--- src/rtl/seq_bitwise_logic_unit.sv ---
// seq_bitwise_logic_unit: multi-cycle slice-serial AND/OR/XOR/NOR unit with start/done handshake and zero flag
module seq_bitwise_logic_unit #(
  parameter int WIDTH = 32,
  parameter int SLICE = 4
) (
  input  logic             clk,
  input  logic             reset,
  input  logic             start,
  input  logic [1:0]       op,
  input  logic [WIDTH-1:0] a,
  input  logic [WIDTH-1:0] b,
  output logic             busy,
  output logic             done,
  output logic [WIDTH-1:0] out,
  output logic             zero
);
  localparam int NSLICE = WIDTH / SLICE;
  localparam int CW = $clog2(NSLICE);
  typedef enum logic [1:0] {IDLE, RUN, DONE} state_t;
  state_t           r_state, w_next;
  logic [CW-1:0]    r_cnt;
  logic [1:0]       r_op;
  logic [WIDTH-1:0] r_a, r_b, r_part, r_out, w_result;
  logic             r_zero, w_last, w_load;
  logic [SLICE-1:0] w_as, w_bs, w_slice;
  // state register
  always_ff @(posedge clk)
    if (reset) r_state <= IDLE;
    else r_state <= w_next;
  // next state: RUN walks all slices; IDLE and DONE both accept a new start
  always_comb begin
    w_last = r_cnt == CW'(NSLICE - 1);
    w_load = (r_state != RUN) && start;
    w_next = r_state == RUN ? (w_last ? DONE : RUN) : (start ? RUN : IDLE);
  end
  // apply the selected op to the current slice and merge it into the partial word
  always_comb begin
    w_as = r_a[r_cnt*SLICE +: SLICE];
    w_bs = r_b[r_cnt*SLICE +: SLICE];
    w_slice = r_op == 2'b00 ? (w_as & w_bs) :
              r_op == 2'b01 ? (w_as | w_bs) :
              r_op == 2'b10 ? (w_as ^ w_bs) : ~(w_as | w_bs);
    w_result = r_part;
    w_result[r_cnt*SLICE +: SLICE] = w_slice;
  end
  // operand capture, slice accumulation, and result publication on the last slice
  always_ff @(posedge clk)
    if (reset) begin
      r_a <= '0;
      r_b <= '0;
      r_op <= '0;
      r_part <= '0;
      r_cnt <= '0;
      r_out <= '0;
      r_zero <= 1'b0;
    end else if (w_load) begin
      r_a <= a;
      r_b <= b;
      r_op <= op;
      r_part <= '0;
      r_cnt <= '0;
    end else if (r_state == RUN) begin
      r_part <= w_result;
      r_cnt <= r_cnt + 1'b1;
      if (w_last) begin
        r_out <= w_result;
        r_zero <= ~|w_result;
      end
    end
  assign busy = r_state == RUN;
  assign done = r_state == DONE;
  assign out  = r_out;
  assign zero = r_zero;
endmodule

--- config.mk ---
export PLATFORM = asap7
export DESIGN_NAME = seq_bitwise_logic_unit
export DESIGN_NICKNAME = d
export VERILOG_FILES = /design/src/rtl/seq_bitwise_logic_unit.sv
export SDC_FILE = /design/constraint.sdc
export NUM_CORES = 1
export LEC_CHECK = 0
export ABC_CLOCK_PERIOD_IN_PS = 310
export BUFFER_PORTS_ARGS = -buffer_cell BUFx2_ASAP7_75t_R
export CORE_UTILIZATION = 39
export CORNER = BC
export DETAILED_ROUTE_END_ITERATION = 16
export GPL_TIMING_DRIVEN = 0
export SETUP_SLACK_MARGIN = 40.0
export SYNTH_ARGS = -nofsm -noshare
export SYNTH_HDL_FRONTEND = slang
export SYNTH_SLANG_ARGS = --single-unit
--- constraint.sdc ---
# times in ps, capacitances in fF
create_clock -name clk -period 310 [get_ports clk]
set_input_delay 31 -clock clk [delete_from_list [all_inputs] [get_ports clk]]
set_output_delay 31 -clock clk [all_outputs]
set_load 0.5 [all_outputs]
==> run summary, run 1 <==
Status - complete, but fails checks
Failing checks - negative setup slack
Detailed Route WL - 2570 um
Antenna Cells - 0
M3 WL - 1310 um
DRC Markers - 0
Period utilisation layout - 105%
Cells on worst reg2reg path - 13
Clk sinks - 135
Share of cells above drive strength 1 - 56.7%
CP max stage delay - 42 ps
Worst hold margin - 6.84 ps
Unrepaired setup endpoints after global routing - true
Worst-Margin Slew - 54.7 ps
Maxcap violations - 0
Critical path type - reg2reg
TritonCTS buffer count - 17
Die area - 322 sq um
P per Cell Area - 14100 nW/um^2
Pleak - 90.9 nW
Hold path cells - 3
Final Net Count - 1129
Worst-path fanout max - 7
CP Data Required Time - 363 ps
Port bufs - 103
Crit-path cells - BUFx12 > BUFx12f > NAND2x2 > OA211x2 > AO21x2 > OR3x1 > AO32x1 > OR3x2 > BUFx6f > AO21x1 > OR4x1 > OR4x1 > OAI21x1
Area leader, netlist - DFFHQNx1
WP depth - 13
H-tree Lvls - 4
FF-to-FF End - zero
Area growth syn-to-layout - 32.8%
Worst-Skew Late Latency - 63 ps
M2 WL - 1010 um
DP Wirelength - 1750 um
FILL cells - 1340
#FFs+latches synth - 135
Remaining Overflow, GRT - 0
Antenna-violating nets left - 0
Wire per inst - 2.16 um
Worst reg2reg path startpoint - r_cnt[1]
Hold Startpoint - start
Worst path arrival time - 379 ps
Fin crit period - 326 ps
Slew Limit Headroom - 82.9%
DR vias/cell - 6.93
Post-Synthesis Net Count - 833
Initial Util - 39.9%
M4 WL - 176 um
Post-Syn Area - 99.3 sq um
Unique masters post-synth - 36
Final Setup Violations - 1
Cells after Synth - 764
GPL Wtd Cong - 0.576
Post-Place Cells - 983
Post-Layout Cell Count - 1189
Hold WC Path Type - in2reg
Clk pin slew, worst setup/hold paths - 12 ps
DR vias - 8241
CTS tree - done
Cell mode on critical path - OR4x1
Async SR Flop Fraction - 0%
Fmax - 3.07 GHz
Clk_skew - 4.72 ps
First-pass GRT wire length - 3910 um
Hold EP - r_part[13]
Setup TNS - -16.2 ps
Slew Viols, Final - 0
Pre-antenna DRT Iters - 6
Leading post-synthesis cells by cell area - DFFHQNx1 40%, OA211x2 13%, NAND2x1 8.5%
Crit path buffers/inverters - 3
Worst reg2reg setup slack - -16 ps
# rows - 58
Sequential-to-total area share from yosys stat - 39.7%
Most common cell after layout, fill and taps aside - BUFx2
Detailed Route Iter0 Violations - 133
Setup crit end kind - register
I/O pin total - 104
Tot GR Track Use - 9.54%
Most used DFF post-synth - DFFHQNx1
Pin count of the biggest net entering global routing - 17
Core area - 249 sq um
CTS max path bufs - 2
Worst Setup Start Kind - register
Worst IR drop on VDD - 5.38 mV
DIE WIDTH - 18.0 um
Slowest CP cell - DFFHQNx1
Final Hold Fails - 0
Top cell type's share of synthesized area - 39.7%
Top layer in use - M5
Most frequent cells in the layout - 288 x BUFx2, 134 x DFFHQNx1, 108 x OA211x2
Worst path top cell family by delay - simple AND/OR/NAND/NOR gates
Mean area per synthesized cell - 0.130 sq um
Synth warn - 1
Clock root buffer - BUFx4
Vias in the first global route - 7726
Worst setup margin - -16.2 ps
Die height - 18.0 um
through the flow:
step / util [%] / power, mW / setup WS (ps) / area [sq um]
after floorplan: - / 0.964 / 2.57 / 99.4
after global placement: 44.4 / 1.02 / -29.3 / 110
after detailed placement: 44.4 / 1.02 / -29.5 / 110
after CTS: 51.8 / 1.84 / -16.4 / 129
after global routing: 53.0 / 1.90 / -23.3 / 132
final: 53.0 / 1.86 / -16.2 / 132
repair_timing:
action / CTS / global route
pin swaps: 22 / 22
gates resized for setup: 27 / 16
hold buffers: 126 / 9
endpoints found under the hold margin: 67 / 9
gates cloned: 3 / 1
endpoints found under the setup margin: 41 / 51
setup buffers: 18 / 17
final cells by class:
cell class / instances / area [sq um] / area share, %
Clock buffer: 21 / 4.59 / 3.48
Sequential cell: 135 / 39.4 / 29.9
Timing Repair Buffer: 276 / 21.4 / 16.2
Inverter: 65 / 2.93 / 2.22
Clock inverter: 11 / 1.84 / 1.39
Buffer: 64 / 5.86 / 4.45
Tap cell: 116 / 3.38 / 2.57
Multi-Input combinational cell: 501 / 52.5 / 39.8
where the power goes:
part           leakage [nW]  total, mW  internal [mW]  switching, mW
Sequential             22.0      0.722          0.698         0.0246
Clock                  5.41      0.773          0.449          0.324
Combinational          63.5      0.362          0.203          0.159
Total                  90.9       1.86           1.35          0.508
tightest hold or removal path, delay by kind of cell:
kind / cells / cell delay (ps)
AOI/OAI and AO/OA: 2 / 34
buffers and inverters: 1 / 14
cells in the mapped netlist, types with 7 or more instances:
cell type	instances
NAND2x1	97
AOI21x1	11
AND3x1	14
OA211x2	108
DFFHQNx1	135
NOR2x1	26
OA21x2	57
INVx1	63
OR3x1	25
BUFx2	56
OR2x2	9
AOI211x1	8
AO32x1	7
AO21x1	62
AND2x2	29
kinds of logic after synthesis:
logic type / synth area share, %
xor gates and xnor gates: 0.162
and+or+nand+nor: 20.5
buffers and inverters: 8.33
DFF: 39.7
AOI/OAI and AO/OA: 31.4
per-layer routing:
metal / track usage, % / up-vias
M7: 0 / -
M6: 0 / 0
M5: 2.23 / 0
M4: 2.49 / 74
M3: 20.3 / 396
M2: 21.2 / 4492
M1: - / 3279
flip-flops by register name, indices dropped and copies added, names as in the netlist:
signal,cells
out,32
r_a,32
r_b,32
r_part,31
r_cnt,3
r_op,2
r_state,2
zero,1
worst max-delay path by stage:
stage	slack, ps	to	startpoint
floorplan	3	zero	r_cnt[1]
global placement	-29	zero	r_cnt[1]
detailed placement	-30	zero	r_cnt[1]
CTS	-16	zero	r_cnt[1]
global route	-23	zero	r_cnt[1]
finish	-16	zero	r_cnt[1]
Power figures use the tool's default switching activity.
==> inputs of run 2 (changes only) <==
--- a/config.mk
+++ b/config.mk
@@ -6,10 +6,10 @@
 export NUM_CORES = 1
 export LEC_CHECK = 0
 export ABC_CLOCK_PERIOD_IN_PS = 310
-export BUFFER_PORTS_ARGS = -buffer_cell BUFx2_ASAP7_75t_R
 export CORE_UTILIZATION = 39
 export CORNER = BC
 export DETAILED_ROUTE_END_ITERATION = 16
+export DONT_BUFFER_PORTS = 1
 export GPL_TIMING_DRIVEN = 0
 export SETUP_SLACK_MARGIN = 40.0
 export SYNTH_ARGS = -nofsm -noshare
==> run 2 against run 1 <==
The flow still finishes with violations (negative setup slack). Maximum frequency shrank 0.63%. Clock power increased by 13%. Flip-flop and latch count is the same. Cell count decreased by 5.3%. First-iteration DRC count rose by 57%. Clock-buffer cell count is 4 higher. Cell area decreased by 3.7%. Critical path depth down 1. Critical endpoint unchanged.
==> run summary, run 2 (synthesized netlist as in run 1, its figures left out) <==
Worst setup margin - -18.2 ps
FILL cells - 1209
Antenna Cells - 0
Final Hold Fails - 0
H-tree Lvls - 4
WP depth - 12
Worst-Margin Slew - 53.1 ps
Clock root buffer - BUFx4
CP max stage delay - 38 ps
Slowest CP cell - DFFHQNx1
Area of the multi-input gates - 52.3 sq um
Worst path arrival time - 380 ps
Share of cells above drive strength 1 - 53.9%
Core Util, Final - 51.0%
Failing checks - negative setup slack
CTS max path bufs - 2
Clk pin slew, worst setup/hold paths - 13 ps
Maxcap violations - 0
CTS tree - done
P per Cell Area - 15300 nW/um^2
DR vias/cell - 7.29
Clk_skew - 4.88 ps
Worst Setup Start Kind - register
Die area - 322 sq um
Worst IR drop on VDD - 5.70 mV
Vias in the first global route - 7715
Crit path buffers/inverters - 3
Pre-antenna DRT Iters - 4
Cell mode on critical path - BUFx12f
Most common cell after layout, fill and taps aside - BUFx2
Worst-path fanout max - 10
Initial Util - 39.9%
Setup crit end kind - register
Worst hold margin - 2.04 ps
Cells on worst reg2reg path - 12
DR vias - 8212
Slew Limit Headroom - 83.4%
Slew Viols, Final - 0
Fin crit period - 328 ps
First-pass GRT wire length - 3950 um
# rows - 58
Final Setup Violations - 1
Hold WC Path Type - in2reg
I/O pin total - 104
CP Data Required Time - 362 ps
Worst-Skew Late Latency - 64 ps
GPL Wtd Cong - 0.592
Area growth syn-to-layout - 27.8%
Detailed Route WL - 2580 um
Antenna-violating nets left - 0
Detailed Route Iter0 Violations - 209
Final Net Count - 1066
DRC Markers - 0
DIE WIDTH - 18.0 um
Hold path cells - 3
DP Wirelength - 1780 um
Tot GR Track Use - 9.64%
Status - complete, but fails checks
Most frequent cells in the layout - 241 x BUFx2, 134 x DFFHQNx1, 108 x OA211x2
Wire per inst - 2.29 um
Core area - 249 sq um
Clk sinks - 135
Pleak - 86.7 nW
Final Power - 1.94 mW
Unrepaired setup endpoints after global routing - true
Fmax - 3.05 GHz
TritonCTS buffer count - 17
Remaining Overflow, GRT - 0
Period utilisation layout - 106%
Setup TNS - -18.2 ps
Port bufs - 0
Critical path type - reg2reg
Pre-CTS setup slack - -29.3 ps
Die height - 18.0 um
Reg area - 39.4 sq um
Worst path top cell family by delay - compound AO/OA/AOI/OAI gates
Pin count of the biggest net entering global routing - 17
Crit-path cells - BUFx12 > BUFx12f > BUFx12f > OA211x2 > OR3x2 > AO21x2 > AO211x2 > OA31x2 > AO21x1 > OR4x1 > OR5x1 > OAI21x1
## run 2: final cells by class
cell class	count	share of cell area (%)
Buffer	64	4.60
Tap cell	116	2.67
Sequential cell	135	31.0
Timing Repair Buffer	213	12.8
Clock inverter	7	0.712
Inverter	65	2.31
Clock buffer	25	4.68
Multi-Input combinational cell	501	41.2
## run 2: report_power, final
part           internal [mW]  switching (mW)
Combinational          0.193           0.157
Sequential             0.698          0.0249
Clock                  0.565           0.307
Total                   1.46           0.489
## run 2: worst reg2reg max path, stage delays in order, from the launching register on
cell	delay, ps
DFFHQNx1	38
BUFx12	23
BUFx12f	22
BUFx12f	18
OA211x2	23
OR3x2	29
AO21x2	23
AO211x2	20
OA31x2	27
AO21x1	23
OR4x1	28
OR5x1	34
OAI21x1	10
## run 2: worst paths after layout
kind         slack [ps]  startpoint  endpoint
max reg2reg         -18    r_cnt[1]      zero
max                 -18    r_cnt[1]      zero
min                   2        b[4]    r_b[4]
min reg2reg          38   r_part[2]    out[2]
## run 2: repair_timing
action	in CTS	in global routing
hold buffers	186	5
gates resized for setup	24	10
endpoints found under the hold margin	80	5
endpoints found under the setup margin	40	54
pin swaps	22	8
setup buffers	13	9
cloned	1	0
## run 2: layer usage
| metal | track usage [%] | vias to the layer above | routed length, um |
|---|---|---|---|
| M6 | 0 | 0 | 0 |
| M5 | 2.49 | 0 | 78 |
| M4 | 2.55 | 78 | 203 |
| M2 | 21.0 | 4488 | 966 |
| M7 | 0 | - | 0 |
| M3 | 20.6 | 493 | 1330 |
| M1 | - | 3153 | - |
## run 2: through the flow
| stage | instance area [sq um] | instances |
|---|---|---|
| 2_1_floorplan | 99.4 | 764 |
| 3_3_place_gp | 103 | 880 |
| 3_5_place_dp | 103 | 880 |
| 4_1_cts | 125 | 1112 |
| 5_1_grt | 127 | 1126 |
| 6_report | 127 | 1126 |
